==> config.mk <==
export PLATFORM = ihp-sg13g2
export DESIGN_NAME = tpu_memory_loader_flat
export DESIGN_NICKNAME = d
export VERILOG_FILES = /design/src/rtl/tpu_memory_loader_pkg.sv /design/src/rtl/tpu_memory_loader_if.sv /design/src/rtl/tpu_memory_loader.sv /design/src/flat_wrapper.sv
export SDC_FILE = /design/constraint.sdc
export NUM_CORES = 1
export LEC_CHECK = 0
export BUFFER_PORTS_ARGS = -buffer_cell sg13g2_buf_2
export CORE_MARGIN = 22
export CORE_UTILIZATION = 55
export CTS_CLUSTER_DIAMETER = 60
export DETAILED_ROUTE_END_ITERATION = 12
export PLACE_DENSITY = 0.89
export SLEW_MARGIN = 30
export SYNTH_ARGS = -nofsm -noshare
export SYNTH_HDL_FRONTEND = slang
export SYNTH_SLANG_ARGS = --single-unit
==> constraint.sdc <==
create_clock -name clk -period 2.35 [get_ports clk]
set_clock_uncertainty 0.05 [all_clocks]
set_input_delay 0.1175 -clock clk [delete_from_list [all_inputs] [get_ports clk]]
set_output_delay 0.1175 -clock clk [all_outputs]
set_load 0.1 [all_outputs]
==> src/rtl/tpu_memory_loader_pkg.sv <==
// Shared types and geometry for the TPU operand-memory loader.
// Memory depth and address/count widths follow from the feature-map size.
package tpu_memory_loader_pkg;

    localparam int DATA_WIDTH   = 16;
    localparam int IMAGE_WIDTH  = 5;
    localparam int IMAGE_HEIGHT = 5;
    localparam int DEPTH        = IMAGE_WIDTH * IMAGE_HEIGHT;
    localparam int ADDR_W       = $clog2(DEPTH);
    localparam int CNT_W        = $clog2(DEPTH + 1);

    typedef enum logic [1:0] {
        TGT_IMAGE  = 2'd0,
        TGT_KERNEL = 2'd1,
        TGT_BIAS   = 2'd2,
        TGT_RSVD   = 2'd3
    } mem_target_e;

    typedef enum logic {
        ST_IDLE = 1'b0,
        ST_LOAD = 1'b1
    } loader_state_e;

    // Widened by one bit so base+count cannot wrap before the bound check.
    function automatic logic range_ok(input logic [ADDR_W-1:0] base,
                                      input logic [CNT_W-1:0]  cnt);
        logic [CNT_W:0] sum;
        sum = (CNT_W+1)'(base) + (CNT_W+1)'(cnt);
        return sum <= (CNT_W+1)'(DEPTH);
    endfunction

endpackage

==> src/rtl/tpu_memory_loader_if.sv <==
// Command, word-stream and memory-write bundle between a loader and its host/memories.
// slave = loader side, master = host/testbench side.
interface tpu_memory_loader_if import tpu_memory_loader_pkg::*; ();

    logic                  load_start;
    mem_target_e           load_target;
    logic [ADDR_W-1:0]     load_base;
    logic [CNT_W-1:0]      load_count;

    logic                  s_valid;
    logic [DATA_WIDTH-1:0] s_data;
    logic                  s_ready;

    logic                  wr_en_img;
    logic                  wr_en_ker;
    logic                  wr_en_bias;
    logic [ADDR_W-1:0]     wr_addr;
    logic [DATA_WIDTH-1:0] wr_data;

    modport slave (
        input  load_start, load_target, load_base, load_count, s_valid, s_data,
        output s_ready, wr_en_img, wr_en_ker, wr_en_bias, wr_addr, wr_data
    );

    modport master (
        output load_start, load_target, load_base, load_count, s_valid, s_data,
        input  s_ready, wr_en_img, wr_en_ker, wr_en_bias, wr_addr, wr_data
    );

endinterface

==> src/rtl/tpu_memory_loader.sv <==
// Streams FP16 words into the image/kernel/bias memory: one registered write the cycle after each accept,
// 1 word/cycle sustained; s_ready drops combinationally while tpu_busy is high.
module tpu_memory_loader import tpu_memory_loader_pkg::*; (
    input  logic                clk,
    input  logic                reset,
    input  logic                tpu_busy,
    output logic                busy,
    output logic                load_done,
    output logic                cfg_error,
    tpu_memory_loader_if.slave  ld
);

    loader_state_e         state_q, state_d;
    mem_target_e           tgt_q;
    logic [ADDR_W-1:0]     addr_q;
    logic [CNT_W-1:0]      rem_q;
    logic                  wr_vld_q;
    logic [ADDR_W-1:0]     wr_addr_q;
    logic [DATA_WIDTH-1:0] wr_data_q;
    logic                  done_q;
    logic                  err_q;

    logic cmd_seen, cmd_bad, cmd_empty, cmd_go, accept, last_beat;

    assign cmd_seen  = (state_q == ST_IDLE) && ld.load_start;
    assign cmd_bad   = (ld.load_target == TGT_RSVD) || !range_ok(ld.load_base, ld.load_count);
    assign cmd_empty = (ld.load_count == '0);
    assign cmd_go    = cmd_seen && !cmd_bad && !cmd_empty;
    assign accept    = (state_q == ST_LOAD) && !tpu_busy && ld.s_valid;
    assign last_beat = accept && (rem_q == CNT_W'(1));

    always_ff @(posedge clk) begin
        if (reset) begin
            state_q <= ST_IDLE;
        end else begin
            state_q <= state_d;
        end
    end

    always_comb begin
        state_d = state_q;
        case (state_q)
            ST_IDLE: if (cmd_go)    state_d = ST_LOAD;
            ST_LOAD: if (last_beat) state_d = ST_IDLE;
            default:                state_d = ST_IDLE;
        endcase
    end

    always_comb begin
        busy          = (state_q == ST_LOAD);
        ld.s_ready    = (state_q == ST_LOAD) && !tpu_busy;
        ld.wr_en_img  = wr_vld_q && (tgt_q == TGT_IMAGE);
        ld.wr_en_ker  = wr_vld_q && (tgt_q == TGT_KERNEL);
        ld.wr_en_bias = wr_vld_q && (tgt_q == TGT_BIAS);
        ld.wr_addr    = wr_addr_q;
        ld.wr_data    = wr_data_q;
        load_done     = done_q;
        cfg_error     = err_q;
    end

    // Target stays latched after the last beat so the trailing write decodes correctly.
    always_ff @(posedge clk) begin
        if (reset) begin
            tgt_q     <= TGT_IMAGE;
            addr_q    <= '0;
            rem_q     <= '0;
            wr_vld_q  <= 1'b0;
            wr_addr_q <= '0;
            wr_data_q <= '0;
            done_q    <= 1'b0;
            err_q     <= 1'b0;
        end else begin
            wr_vld_q <= accept;
            done_q   <= (cmd_seen && !cmd_bad && cmd_empty) || last_beat;
            err_q    <= cmd_seen && cmd_bad;
            if (cmd_go) begin
                tgt_q  <= ld.load_target;
                addr_q <= ld.load_base;
                rem_q  <= ld.load_count;
            end else if (accept) begin
                addr_q <= addr_q + ADDR_W'(1);
                rem_q  <= rem_q - CNT_W'(1);
            end
            if (accept) begin
                wr_addr_q <= addr_q;
                wr_data_q <= ld.s_data;
            end
        end
    end

endmodule

==> src/flat_wrapper.sv <==
// flat-port wrapper written by rule: the top's interface ports become plain ports
module tpu_memory_loader_flat import tpu_memory_loader_pkg::*;
  (clk, reset, tpu_busy, busy, load_done, cfg_error, ld_load_start, ld_load_target, ld_load_base, ld_load_count, ld_s_valid, ld_s_data, ld_s_ready, ld_wr_en_img, ld_wr_en_ker, ld_wr_en_bias, ld_wr_addr, ld_wr_data);
  tpu_memory_loader_if ld_i ();
  input  logic clk;
  input  logic reset;
  input  logic tpu_busy;
  output logic busy;
  output logic load_done;
  output logic cfg_error;
  input wire logic [$bits(ld_i.load_start)-1:0] ld_load_start;
  input wire logic [$bits(ld_i.load_target)-1:0] ld_load_target;
  input wire logic [$bits(ld_i.load_base)-1:0] ld_load_base;
  input wire logic [$bits(ld_i.load_count)-1:0] ld_load_count;
  input wire logic [$bits(ld_i.s_valid)-1:0] ld_s_valid;
  input wire logic [$bits(ld_i.s_data)-1:0] ld_s_data;
  output wire logic [$bits(ld_i.s_ready)-1:0] ld_s_ready;
  output wire logic [$bits(ld_i.wr_en_img)-1:0] ld_wr_en_img;
  output wire logic [$bits(ld_i.wr_en_ker)-1:0] ld_wr_en_ker;
  output wire logic [$bits(ld_i.wr_en_bias)-1:0] ld_wr_en_bias;
  output wire logic [$bits(ld_i.wr_addr)-1:0] ld_wr_addr;
  output wire logic [$bits(ld_i.wr_data)-1:0] ld_wr_data;
  assign ld_i.load_start = ld_load_start;
  assign ld_i.load_target = ld_load_target;
  assign ld_i.load_base = ld_load_base;
  assign ld_i.load_count = ld_load_count;
  assign ld_i.s_valid = ld_s_valid;
  assign ld_i.s_data = ld_s_data;
  assign ld_s_ready = ld_i.s_ready;
  assign ld_wr_en_img = ld_i.wr_en_img;
  assign ld_wr_en_ker = ld_i.wr_en_ker;
  assign ld_wr_en_bias = ld_i.wr_en_bias;
  assign ld_wr_addr = ld_i.wr_addr;
  assign ld_wr_data = ld_i.wr_data;
  tpu_memory_loader u_core (.clk(clk), .reset(reset), .tpu_busy(tpu_busy), .busy(busy), .load_done(load_done), .cfg_error(cfg_error), .ld(ld_i));
endmodule
==> results of run 1 <==
flip-flops by register name (all words and copies together), names as in the netlist:
| register | cells |
|---|---|
| u_core.ld.wr_data | 16 |
| u_core.addr_q | 5 |
| u_core.ld.wr_addr | 5 |
| u_core.rem_q | 5 |
| u_core.tgt_q | 2 |
| u_core.busy | 1 |
| u_core.cfg_error | 1 |
| u_core.load_done | 1 |
| u_core.wr_vld_q | 1 |
routing by layer:
| layer | vias to the layer above | track usage, % | wire (um) |
|---|---|---|---|
| Metal5 | - | 0 | 10 |
| Metal4 | 2 | 0 | 247 |
| Metal3 | 53 | 9.63 | 3240 |
| Metal2 | 917 | 18.6 | 4350 |
| Metal1 | 1066 | - | - |
metrics by stage:
step	utilization, %	setup WS, ps	cell area (sq um)	hold WS (ps)	total power (W)
finish	72.2	680	4710	11.1	0.00134
detailed placement	69.5	687	4530	218	0.00106
global route	72.2	551	4710	3.06	0.00138
floorplan	-	259	3990	173	0.00101
global placement	69.5	787	4530	217	0.00106
CTS	72.0	685	4690	9.05	0.00134
kinds of logic (layout without fill, tap and decap cells):
| family | Yosys count | in the layout |
|---|---|---|
| xor+xnor | 7 | 7 |
| buf+inv | 26 | 102 |
| other cells | 1 | 37 |
| simple gates | 112 | 112 |
| flops | 37 | 37 |
| compound gates | 59 | 59 |
report_power, final:
part	total (W)	switching, W	internal, W
clock	0.000282	0.000138	0.000144
combinational	0.000161	0.000105	0.0000561
sequential	0.000897	0.0000134	0.000884
total	0.00134	0.000256	0.00108
cells in the final DEF, fill, tap and decap left out, types with 8 or more instances in the layout:
master / instances
sg13g2_tiehi: 37
sg13g2_dfrbpq_1: 37
sg13g2_nand2_1: 48
sg13g2_buf_1: 16
sg13g2_inv_1: 15
sg13g2_buf_2: 60
sg13g2_nand4_1: 8
sg13g2_nor2_1: 9
sg13g2_a21oi_1: 34
sg13g2_nor3_1: 11
sg13g2_buf_4: 9
sg13g2_nor4_1: 8
sg13g2_a221oi_1: 8
sg13g2_o21ai_1: 10
worst reg2reg max path, stage by stage, from the launching register on:
cell and delay (ps):
sg13g2_dfrbpq_1 230, sg13g2_nor2b_1 250, sg13g2_nand3_1 160, sg13g2_a221oi_1 340
sg13g2_buf_1 250, sg13g2_nor2_1 100, sg13g2_a221oi_1 150
area by class of cell:
| cell class | instances | area share [%] |
|---|---|---|
| Multi-Input combinational cell | 178 | 36.5 |
| Clock buffer | 9 | 2.78 |
| Tie cell | 37 | 5.71 |
| Sequential cell | 37 | 38.5 |
| Timing Repair Buffer | 78 | 14.7 |
| Inverter | 12 | 1.39 |
| Clock inverter | 3 | 0.347 |
worst max path at each step:
stage	end	from	cells after the start
global route	u_core.rem_q[2]	u_core.busy	6
CTS	u_core.rem_q[0]	u_core.busy	6
global placement	u_core.rem_q[0]	ld_load_count[1]	7
floorplan	u_core.ld.wr_addr[4]	u_core.busy	6
finish	u_core.rem_q[0]	u_core.busy	6
detailed placement	u_core.rem_q[2]	ld_load_count[1]	7
timing repair:
item | CTS | global route
endpoints found under the hold margin | 3 | 1
hold buffers | 1 | 1
setup buffers | 0 | 0
==> impl_metrics.prom, run 1 <==
# TYPE chip_impl_metric gauge
chip_impl_metric{name="fraction_of_the_mapped_netlist_area_in_simple_logic_gates",unit="%"} 27.3
chip_impl_info{name="critPathSlowestCell",value="sg13g2_a221oi_1"} 1
chip_impl_metric{name="totalWireLength",unit="um"} 7850
chip_impl_metric{name="syn_area",unit="sq mm"} 0.00372
chip_impl_metric{name="yosys.area.top_type_share",unit="%"} 48.7
chip_impl_info{name="buffer_type_at_the_clock_tree_root",value="sg13g2_buf_4"} 1
chip_impl_info{name="startpoint_type",value="register"} 1
chip_impl_metric{name="first_global_vias",unit=""} 1908
chip_impl_info{name="worstHoldStart",value="ld_s_data[15]"} 1
chip_impl_metric{name="distinct_cell_type_count_of_the_synthesized_netlist",unit=""} 30
chip_impl_metric{name="detailedPlacementHpwl",unit="um"} 6350
chip_impl_metric{name="worst-path-max-fanout",unit=""} 8
chip_impl_metric{name="cts_repair_resize_count",unit=""} 0
chip_impl_metric{name="route.vias.total",unit=""} 2038
chip_impl_metric{name="achievable-frequency",unit="GHz"} 0.599
chip_impl_metric{name="die_height",unit="um"} 126
chip_impl_metric{name="antenna_cells",unit=""} 0
chip_impl_metric{name="synth_warnings",unit=""} 1
chip_impl_metric{name="worst_r2r_path_depth",unit=""} 6
chip_impl_info{name="critPathMostFrequentCell",value="sg13g2_a221oi_1"} 1
chip_impl_metric{name="hold_critical_path_depth",unit=""} 3
chip_impl_metric{name="final_min_period_over_clock_period",unit="%"} 71.0
chip_impl_metric{name="core.rowCount",unit=""} 21
chip_impl_metric{name="multi_input_comb_area",unit="sq mm"} 0.00172
chip_impl_metric{name="slew_headroom",unit="%"} 81.2
chip_impl_info{name="most_frequent_cell_after_synthesis",value="sg13g2_nand2_1"} 1
chip_impl_metric{name="postSynthRegisterBits",unit=""} 37
chip_impl_metric{name="p_leak",unit="nW"} 135
chip_impl_metric{name="dp.cells",unit=""} 340
chip_impl_metric{name="pwr_density_cell",unit="mW/mm^2"} 285
chip_impl_info{name="timing_worst_setup_path_type",value="reg2reg"} 1
chip_impl_metric{name="setup_violations",unit=""} 0
chip_impl_info{name="critical_path.top_delay_family",value="simple AND/OR/NAND/NOR gates"} 1
chip_impl_metric{name="layout.nets",unit=""} 386
chip_impl_metric{name="worstPathBufferInverterCount",unit=""} 1
chip_impl_metric{name="antenna_found_initial",unit=""} 0
chip_impl_metric{name="die-area",unit="sq mm"} 0.0160
chip_impl_metric{name="setup_total_negative_slack",unit="ps"} 0
chip_impl_metric{name="dr.pass1.iters",unit=""} 4
chip_impl_metric{name="routabilityCongestion",unit=""} 0.522
chip_impl_metric{name="fill_cells",unit=""} 318
chip_impl_metric{name="max-vdd-ir-drop",unit="mV"} 4.05
chip_impl_metric{name="critPathMaxStageDelay",unit="ps"} 340
chip_impl_metric{name="average_wire_per_standard_cell",unit="um"} 22.2
chip_impl_metric{name="post_layout_nonfiller_instances",unit=""} 354
chip_impl_metric{name="drv_slew",unit=""} 0
chip_impl_info{name="worstReg2RegStart",value="u_core.busy"} 1
chip_impl_metric{name="pins_over_their_fanout_limit",unit=""} 0
chip_impl_metric{name="synthToLayoutAreaGrowth",unit="%"} 26.4
chip_impl_metric{name="ff2ff_setup_slack",unit="ps"} 680
chip_impl_metric{name="pin_count_of_the_biggest_net_entering_global_routing",unit=""} 9
chip_impl_metric{name="critPathArrivalTime",unit="ps"} 1690
chip_impl_metric{name="drt-initial-drc-count",unit=""} 161
chip_impl_metric{name="syn-instance-count",unit=""} 242
chip_impl_metric{name="min_period",unit="ps"} 1670
chip_impl_metric{name="max_slew.worst_pin.slew",unit="ps"} 472
chip_impl_metric{name="grt_first_pass_wirelength",unit="um"} 12000
chip_impl_metric{name="cts_inserted_buffers",unit=""} 9
chip_impl_metric{name="worst_skew_pair.late_latency",unit="ps"} 220
chip_impl_metric{name="finalHoldViolCount",unit=""} 0
chip_impl_metric{name="htree_levels",unit=""} 3
chip_impl_info{name="synth_top_cells_by_count",value="sg13g2_nand2_1, sg13g2_dfrbpq_1, sg13g2_a21oi_1"} 1
chip_impl_metric{name="maxCapViolCount",unit=""} 0
chip_impl_metric{name="ant_nets",unit=""} 0
chip_impl_metric{name="floorplan.initialDensity",unit="%"} 57.2
chip_impl_metric{name="clk_transition_reported_paths",unit="ps"} 40
chip_impl_metric{name="portBuffers",unit=""} 60
chip_impl_metric{name="tap_cells",unit=""} 0
chip_impl_metric{name="layout-drive-gt1-share",unit="%"} 20.1
chip_impl_info{name="synth_comb_area_leader",value="simple AND/OR/NAND/NOR gates"} 1
chip_impl_metric{name="pin_count",unit=""} 61
chip_impl_info{name="critical_path.endpoint_type",value="register"} 1
chip_impl_metric{name="die_w",unit="um"} 126
chip_impl_info{name="post_synth_main_area_contributors",value="sg13g2_dfrbpq_1, sg13g2_nand2_1, sg13g2_a21oi_1"} 1
chip_impl_info{name="grt_setup_unrepaired",value="false"} 1
chip_impl_metric{name="grtUsageTotal",unit="%"} 6.77
chip_impl_metric{name="avgSynthCellArea",unit="sq um"} 15.4
chip_impl_metric{name="synth_compound_gate_area_share",unit="%"} 16.2
chip_impl_info{name="worst_r2r_endpoint",value="u_core.rem_q[0]"} 1
chip_impl_metric{name="cts.path.max_buffers",unit=""} 2
chip_impl_info{name="min_path_type",value="in2reg"} 1
chip_impl_metric{name="worst_ep_required_time",unit="ps"} 2370
chip_impl_info{name="netlist.top_cell.by_area",value="sg13g2_dfrbpq_1"} 1
chip_impl_info{name="synth_flop_cell",value="sg13g2_dfrbpq_1"} 1
chip_impl_info{name="outcome",value="complete, no violations"} 1
chip_impl_metric{name="fp.coreArea",unit="sq mm"} 0.00652
chip_impl_metric{name="grt-ovfl-total",unit=""} 0
chip_impl_metric{name="synth.mux.area_fraction",unit="%"} 0
chip_impl_info{name="crit_path_cell_trace",value="nor2b_1 > nand3_1 > a221oi_1 > buf_1 > nor2_1 > a221oi_1"} 1
chip_impl_metric{name="cts_num_sinks",unit=""} 37
chip_impl_metric{name="post_synth_xor_area_fraction",unit="%"} 2.73
chip_impl_metric{name="layout.area.seq",unit="sq mm"} 0.00181
chip_impl_metric{name="ys_seq_area_share",unit="%"} 48.7
chip_impl_metric{name="route.detailed.drc",unit=""} 0
chip_impl_info{name="holdPathEnd",value="u_core.ld.wr_data[15]"} 1
chip_impl_metric{name="drt-vias-per-instance",unit=""} 5.76
chip_impl_info{name="tritoncts",value="done"} 1
Note: power is estimated with default switching activity, not from simulation.
==> run 2, diff against run 1 <==
- ABC_AREA: not set -> 1
- CORE_UTILIZATION: 55 -> 48
- PLACE_DENSITY: 0.89 -> 0.83
- clock period: 2.35 -> 1.5 ns (I/O delays scaled with it)
==> run 2 against run 1 <==
Compared with the run above: critical path depth increased by 1; non-clock buffer count up 6; routed wire length is 8.3% lower; global-route usage decreased by 0.93 points; combinational power rose by 70%; first-iteration DRC count shrank 28%; register-to-register slack lost 380 ps; clock power is 59% higher; largest power group unchanged; highest routed layer is now Metal4.
==> impl_metrics.prom, run 2 <==
# TYPE chip_impl_metric gauge
chip_impl_info{name="outcome",value="complete, no violations"} 1
chip_impl_metric{name="total_power",unit="W"} 0.00213
chip_impl_metric{name="share_seq_of_total_power",unit="%"} 66.1
chip_impl_metric{name="worst_ep_required_time",unit="ps"} 1550
chip_impl_metric{name="p_sw",unit="W"} 0.000424
chip_impl_metric{name="dr.pass1.iters",unit=""} 4
chip_impl_metric{name="syn_area",unit="sq mm"} 0.00361
chip_impl_metric{name="critPathArrivalTime",unit="ps"} 1290
chip_impl_metric{name="ys_seq_area_share",unit="%"} 50.3
chip_impl_metric{name="fp.coreArea",unit="sq mm"} 0.00719
chip_impl_metric{name="pins_over_their_fanout_limit",unit=""} 0
chip_impl_metric{name="portBuffers",unit=""} 60
chip_impl_metric{name="average_wire_per_standard_cell",unit="um"} 19.5
chip_impl_metric{name="routed-wl-metal4",unit="um"} 125
chip_impl_info{name="buffer_type_at_the_clock_tree_root",value="sg13g2_buf_4"} 1
chip_impl_metric{name="distinct_cell_type_count_of_the_synthesized_netlist",unit=""} 25
chip_impl_info{name="critical_path.endpoint_type",value="register"} 1
chip_impl_info{name="layout_commonest_cell",value="sg13g2_buf_2"} 1
chip_impl_metric{name="layout.nets",unit=""} 402
chip_impl_metric{name="critPathMaxStageDelay",unit="ps"} 370
chip_impl_metric{name="first_global_vias",unit=""} 1797
chip_impl_info{name="timing_worst_setup_path_type",value="in2reg"} 1
chip_impl_metric{name="floorplan.initialDensity",unit="%"} 50.2
chip_impl_metric{name="die_w",unit="um"} 131
chip_impl_metric{name="synthToLayoutAreaGrowth",unit="%"} 29.0
chip_impl_metric{name="synth_warnings",unit=""} 1
chip_impl_metric{name="layout-drive-gt1-share",unit="%"} 22.7
chip_impl_info{name="critPathSlowestCell",value="sg13g2_dlygate4sd3_1"} 1
chip_impl_metric{name="clockPowerShare",unit="%"} 21.1
chip_impl_metric{name="cts.path.max_buffers",unit=""} 2
chip_impl_metric{name="antenna_cells",unit=""} 0
chip_impl_metric{name="cts_inserted_buffers",unit=""} 9
chip_impl_info{name="post_synth_main_area_contributors",value="sg13g2_dfrbpq_1, sg13g2_a21oi_1, sg13g2_nand2_1"} 1
chip_impl_metric{name="achievable-frequency",unit="GHz"} 0.807
chip_impl_metric{name="htree_levels",unit=""} 3
chip_impl_info{name="crit_path_cell_trace",value="dlygate4sd3_1 > buf_2 > nand2_1 > nand4_1 > buf_1 > o21ai_1 > a21oi_1"} 1
chip_impl_metric{name="die_height",unit="um"} 131
chip_impl_metric{name="p_leak",unit="nW"} 181
chip_impl_metric{name="ff2ff_setup_slack",unit="ps"} 300
chip_impl_metric{name="slew_headroom",unit="%"} 88.3
chip_impl_info{name="startpoint_type",value="input pin"} 1
chip_impl_metric{name="grt_first_pass_wirelength",unit="um"} 11200
chip_impl_info{name="most_frequent_cell_after_synthesis",value="sg13g2_inv_1"} 1
chip_impl_info{name="synth_flop_cell",value="sg13g2_dfrbpq_1"} 1
chip_impl_metric{name="pin_count_of_the_biggest_net_entering_global_routing",unit=""} 9
chip_impl_metric{name="syn-instance-count",unit=""} 251
chip_impl_info{name="synth_top_cells_by_count",value="sg13g2_inv_1, sg13g2_dfrbpq_1, sg13g2_a21oi_1, sg13g2_nand2_1, sg13g2_o21ai_1"} 1
chip_impl_metric{name="die-area",unit="sq mm"} 0.0171
chip_impl_metric{name="pin_count",unit=""} 61
chip_impl_metric{name="setup_violations",unit=""} 0
chip_impl_metric{name="cts_num_sinks",unit=""} 37
chip_impl_metric{name="cts_repair_resize_count",unit=""} 0
chip_impl_metric{name="finalHoldViolCount",unit=""} 0
chip_impl_info{name="min_path_type",value="in2reg"} 1
chip_impl_metric{name="ant_nets",unit=""} 0
chip_impl_metric{name="wl_metal3",unit="um"} 2890
chip_impl_metric{name="tap_cells",unit=""} 0
chip_impl_info{name="tritoncts",value="done"} 1
chip_impl_metric{name="detailedPlacementHpwl",unit="um"} 5780
chip_impl_metric{name="worst-path-max-fanout",unit=""} 8
chip_impl_info{name="grt_setup_unrepaired",value="false"} 1
chip_impl_metric{name="avgSynthCellArea",unit="sq um"} 14.4
chip_impl_metric{name="drt-initial-drc-count",unit=""} 116
chip_impl_metric{name="worst_skew_pair.late_latency",unit="ps"} 230
chip_impl_metric{name="largest_reg_flops",unit=""} 16
chip_impl_metric{name="grt-ovfl-total",unit=""} 0
chip_impl_metric{name="totalWireLength",unit="um"} 7200
chip_impl_metric{name="drt-vias-per-instance",unit=""} 4.89
chip_impl_metric{name="max_slew.worst_pin.slew",unit="ps"} 294
chip_impl_metric{name="routabilityCongestion",unit=""} 0.524
chip_impl_metric{name="drv_slew",unit=""} 0
chip_impl_metric{name="pwr_density_cell",unit="mW/mm^2"} 458
chip_impl_metric{name="maxCapViolCount",unit=""} 0
chip_impl_metric{name="route.detailed.drc",unit=""} 0
chip_impl_metric{name="final_min_period_over_clock_period",unit="%"} 82.7
chip_impl_metric{name="cts_setup_buffers",unit=""} 0
chip_impl_info{name="netlist.top_cell.by_area",value="sg13g2_dfrbpq_1"} 1
chip_impl_metric{name="antenna_found_initial",unit=""} 0
chip_impl_metric{name="ctsHoldBuffers",unit=""} 4
chip_impl_metric{name="grtUsageTotal",unit="%"} 5.83
chip_impl_metric{name="core.rowCount",unit=""} 22
chip_impl_metric{name="route.vias.total",unit=""} 1810
chip_impl_metric{name="min_period",unit="ps"} 1240
chip_impl_metric{name="detail_route.wirelength.metal2",unit="um"} 4190
chip_impl_metric{name="power.internal",unit="W"} 0.00171
chip_impl_metric{name="yosys.area.top_type_share",unit="%"} 50.3
chip_impl_metric{name="postSynthRegisterBits",unit=""} 37
chip_impl_metric{name="max-vdd-ir-drop",unit="mV"} 5.26
chip_impl_metric{name="power_frac_comb",unit="%"} 12.9
chip_impl_metric{name="power_switching_share",unit="%"} 19.9
chip_impl_metric{name="finalHoldWorstSlack",unit="ps"} 7.97
chip_impl_metric{name="setup_total_negative_slack",unit="ps"} 0
chip_impl_info{name="layout.cells.most_common_list",value="sg13g2_buf_2, sg13g2_inv_1, sg13g2_tiehi"} 1
chip_impl_metric{name="clk_transition_reported_paths",unit="ps"} 40
[run 2: area by class of cell]
| class | instances | area [sq um] |
|---|---|---|
| tie cells | 37 | 269 |
| clock buffers | 9 | 131 |
| clock inverters | 3 | 16.3 |
| fillers | 385 | 2530 |
| repair buffers | 84 | 784 |
| inverters | 44 | 245 |
| flip-flops and latches | 37 | 1810 |
| multi-input cells | 156 | 1400 |
[run 2: kinds of logic after synthesis]
group,count (synthesis),synth area share (%)
AO/OA/AOI/OAI,63,15.9
XOR/XNOR,3,1.21
buffers and inverters,57,11.0
flip-flops,37,50.3
other,1,0.201
AND/OR/NAND/NOR,90,21.4
[run 2: path summary, 6_finish.rpt]
| path | from | end | cells past startpoint |
|---|---|---|---|
| worst min-delay path | ld_s_data[14] | u_core.ld.wr_data[14] | 3 |
| worst max-delay path | ld_load_target[1] | u_core.addr_q[0] | 7 |
| worst min register to register | u_core.ld.wr_data[13] | u_core.ld.wr_data[13] | 2 |
| worst max register to register | u_core.busy | u_core.addr_q[3] | 8 |
[run 2: metrics by stage]
| step | area (sq um) | utilization (%) | worst slack, ps | std cells |
|---|---|---|---|---|
| final | 4650 | 64.8 | 260 | 370 |
| after global routing | 4650 | 64.8 | 180 | 370 |
| after CTS | 4600 | 64.1 | 302 | 367 |
| after detailed placement | 4390 | 61.1 | 184 | 351 |
| after global placement | 4390 | 61.1 | 264 | 351 |
| after floorplan | 3870 | - | 14.9 | 287 |
[run 2: per-layer routing]
layer | share of wire, % | up-vias | global-route usage (%)
Metal1 | - | 1032 | -
Metal2 | 58 | 754 | 16.0
Metal3 | 40 | 24 | 8.27
Metal4 | 1.7 | 0 | 0
Metal5 | 0 | - | 0
[run 2: power by group through the flow]
stage | Combinational [W] | Clock [W] | Sequential [W]
floorplan | 0.000128 | 0 | 0.00149
global placement | 0.000256 | 0 | 0.00142
detailed placement | 0.000261 | 0 | 0.00142
CTS | 0.000269 | 0.000459 | 0.00141
global route | 0.000299 | 0.000502 | 0.00141
finish | 0.000274 | 0.000449 | 0.00141
[run 2: worst max-delay path, delay by kind of cell]
family / cells / cell delay (ps)
AND/OR/NAND/NOR: 2 / 370
AO/OA/AOI/OAI: 2 / 180
buffers and inverters: 3 / 660
==> run 3, diff against run 2 <==
- ABC_AREA: 1 -> 0
- CORE_UTILIZATION: 48 -> 53
- PLACE_DENSITY: 0.83 -> 0.86
- clock period: 1.5 -> 1.2 ns (I/O delays scaled with it)
==> run 3 against run 2 <==
Compared with the run above: routed wire length grew 33%; cell count is 9.2% higher; clock power rose by 36%; sequential cell count did not move; combinational power rose by 45%; largest cell class unchanged.
==> impl_metrics.prom, run 3 (synthesis results as in run 1) <==
# TYPE chip_impl_metric gauge
chip_impl_metric{name="min_period",unit="ps"} 1180
chip_impl_metric{name="finalHoldViolCount",unit=""} 0
chip_impl_metric{name="routabilityCongestion",unit=""} 0.531
chip_impl_info{name="grt_setup_unrepaired",value="true"} 1
chip_impl_metric{name="cts.path.max_buffers",unit=""} 2
chip_impl_metric{name="route.detailed.drc",unit=""} 0
chip_impl_metric{name="antenna_found_initial",unit=""} 0
chip_impl_metric{name="layout.nets",unit=""} 432
chip_impl_metric{name="cts_inserted_buffers",unit=""} 9
chip_impl_metric{name="maxCapViolCount",unit=""} 0
chip_impl_metric{name="largest_reg_flops",unit=""} 16
chip_impl_metric{name="grtUsageTotal",unit="%"} 7.83
chip_impl_metric{name="grt_first_pass_wirelength",unit="um"} 14200
chip_impl_metric{name="layout-drive-gt1-share",unit="%"} 24.5
chip_impl_metric{name="dpl-instance-area",unit="sq mm"} 0.00471
chip_impl_metric{name="dp.cells",unit=""} 360
chip_impl_metric{name="p_leak",unit="nW"} 117
chip_impl_metric{name="detail_route.wirelength.metal2",unit="um"} 5570
chip_impl_metric{name="grt-ovfl-total",unit=""} 0
chip_impl_metric{name="totalWireLength",unit="um"} 9580
chip_impl_metric{name="slew_headroom",unit="%"} 90.4
chip_impl_metric{name="wl_metal3",unit="um"} 3470
chip_impl_metric{name="first_global_vias",unit=""} 2173
chip_impl_info{name="startpoint_type",value="register"} 1
chip_impl_metric{name="routed-wl-metal4",unit="um"} 534
chip_impl_metric{name="drt-vias-per-instance",unit=""} 5.61
chip_impl_metric{name="max_slew.worst_pin.slew",unit="ps"} 240
chip_impl_metric{name="max-vdd-ir-drop",unit="mV"} 3.55
chip_impl_metric{name="achievable-frequency",unit="GHz"} 0.845
chip_impl_metric{name="critPathArrivalTime",unit="ps"} 1200
chip_impl_metric{name="tap_cells",unit=""} 0
chip_impl_metric{name="final_util",unit="%"} 81.2
chip_impl_metric{name="pwr_density_cell",unit="mW/mm^2"} 514
chip_impl_metric{name="setup_total_negative_slack",unit="ps"} 0
chip_impl_metric{name="die_height",unit="um"} 128
chip_impl_metric{name="clk_transition_reported_paths",unit="ps"} 40
chip_impl_metric{name="pins_over_their_fanout_limit",unit=""} 0
chip_impl_metric{name="die-area",unit="sq mm"} 0.0163
chip_impl_metric{name="fp.coreArea",unit="sq mm"} 0.00663
chip_impl_metric{name="average_wire_per_standard_cell",unit="um"} 23.7
chip_impl_metric{name="pin_count",unit=""} 61
chip_impl_metric{name="worst_skew_pair.late_latency",unit="ps"} 220
chip_impl_metric{name="final_min_period_over_clock_period",unit="%"} 98.6
chip_impl_metric{name="portBuffers",unit=""} 60
chip_impl_metric{name="core.rowCount",unit=""} 21
chip_impl_metric{name="pin_count_of_the_biggest_net_entering_global_routing",unit=""} 9
chip_impl_metric{name="drv_slew",unit=""} 0
chip_impl_metric{name="worst-path-max-fanout",unit=""} 5
chip_impl_metric{name="floorplan.initialDensity",unit="%"} 56.2
chip_impl_info{name="layout.cells.most_common_list",value="sg13g2_buf_2, sg13g2_nand2_1, sg13g2_tiehi"} 1
chip_impl_metric{name="detailedPlacementHpwl",unit="um"} 6680
chip_impl_metric{name="post-route-cell-area",unit="sq mm"} 0.00539
chip_impl_info{name="critical_path.endpoint_type",value="register"} 1
chip_impl_info{name="min_path_type",value="in2reg"} 1
chip_impl_metric{name="dr.pass1.iters",unit=""} 4
chip_impl_metric{name="worst_ep_required_time",unit="ps"} 1220
chip_impl_metric{name="layout.area.seq",unit="sq mm"} 0.00181
chip_impl_metric{name="route.vias.total",unit=""} 2268
chip_impl_info{name="outcome",value="complete, no violations"} 1
chip_impl_info{name="layout_commonest_cell",value="sg13g2_buf_2"} 1
chip_impl_metric{name="setup_violations",unit=""} 0
chip_impl_metric{name="antenna_cells",unit=""} 0
chip_impl_info{name="timing_worst_setup_path_type",value="reg2reg"} 1
chip_impl_metric{name="ant_nets",unit=""} 0
chip_impl_metric{name="multi_input_comb_area",unit="sq mm"} 0.00180
chip_impl_info{name="tritoncts",value="done"} 1
chip_impl_metric{name="total_power",unit="W"} 0.00277
chip_impl_metric{name="cts_num_sinks",unit=""} 37
chip_impl_metric{name="drt-initial-drc-count",unit=""} 230
chip_impl_metric{name="synthToLayoutAreaGrowth",unit="%"} 44.6
chip_impl_metric{name="htree_levels",unit=""} 3
chip_impl_metric{name="post_layout_nonfiller_instances",unit=""} 404
chip_impl_metric{name="die_w",unit="um"} 128
chip_impl_metric{name="fill_cells",unit=""} 247
chip_impl_info{name="buffer_type_at_the_clock_tree_root",value="sg13g2_buf_4"} 1
## run 3: report_power, final
part           internal [W]  switching [W]
Clock              0.000319       0.000290
Sequential          0.00173      0.0000278
Combinational      0.000166       0.000232
Total               0.00222       0.000550
## run 3: area by class of cell
class,count,share of cell area (%)
Inverter,12,1.21
Clock inverter,3,0.303
Clock buffer,13,2.96
Timing Repair Buffer,124,23.3
Multi-Input combinational cell,178,33.5
Tie cell,37,4.99
Sequential cell,37,33.7
## run 3: worst paths after layout
path | from | to | slack [ps] | cells past startpoint
hold reg to reg | u_core.ld.wr_addr[3] | u_core.ld.wr_addr[3] | 250 | 2
setup reg to reg | u_core.busy | u_core.rem_q[0] | 20 | 6
hold / removal | ld_load_base[1] | u_core.addr_q[1] | 40 | 3
setup / recovery | u_core.busy | u_core.rem_q[0] | 20 | 6
## run 3: repair_timing
action | 4_1_cts | 5_1_grt
setup buffers | 4 | 4
endpoints found under the setup margin | 18 | 22
endpoints found under the hold margin | 19 | 1
pin swaps | 3 | 6
resized for setup | 2 | 19
hold buffers | 19 | 1
## run 3: metrics by stage
| step | hold WS, ps | worst slack [ps] |
|---|---|---|
| 3_5_place_dp | 185 | -68.0 |
| 3_3_place_gp | 180 | -35.0 |
| 2_1_floorplan | 116 | -294 |
| 6_report | 43.0 | 17.2 |
| 5_1_grt | 32.6 | -39.8 |
| 4_1_cts | 0.0683 | 9.52 |
## run 3: per-layer routing
metal   up-vias  global-route usage, %  part of all wire [%]
Metal1     1169                      -                     -
Metal2     1017                   22.5                    58
Metal3       82                   10.2                    36
Metal4        0                  0.234                   5.6
Metal5        -                      0                     0
## run 3: worst max-delay path, stage by stage, from the launching register on
cell	delay, ps
sg13g2_dfrbpq_2	190
sg13g2_nor2b_2	90
sg13g2_nand3_1	120
sg13g2_a221oi_1	170
sg13g2_buf_2	160
sg13g2_nor2_1	80
sg13g2_a221oi_1	160
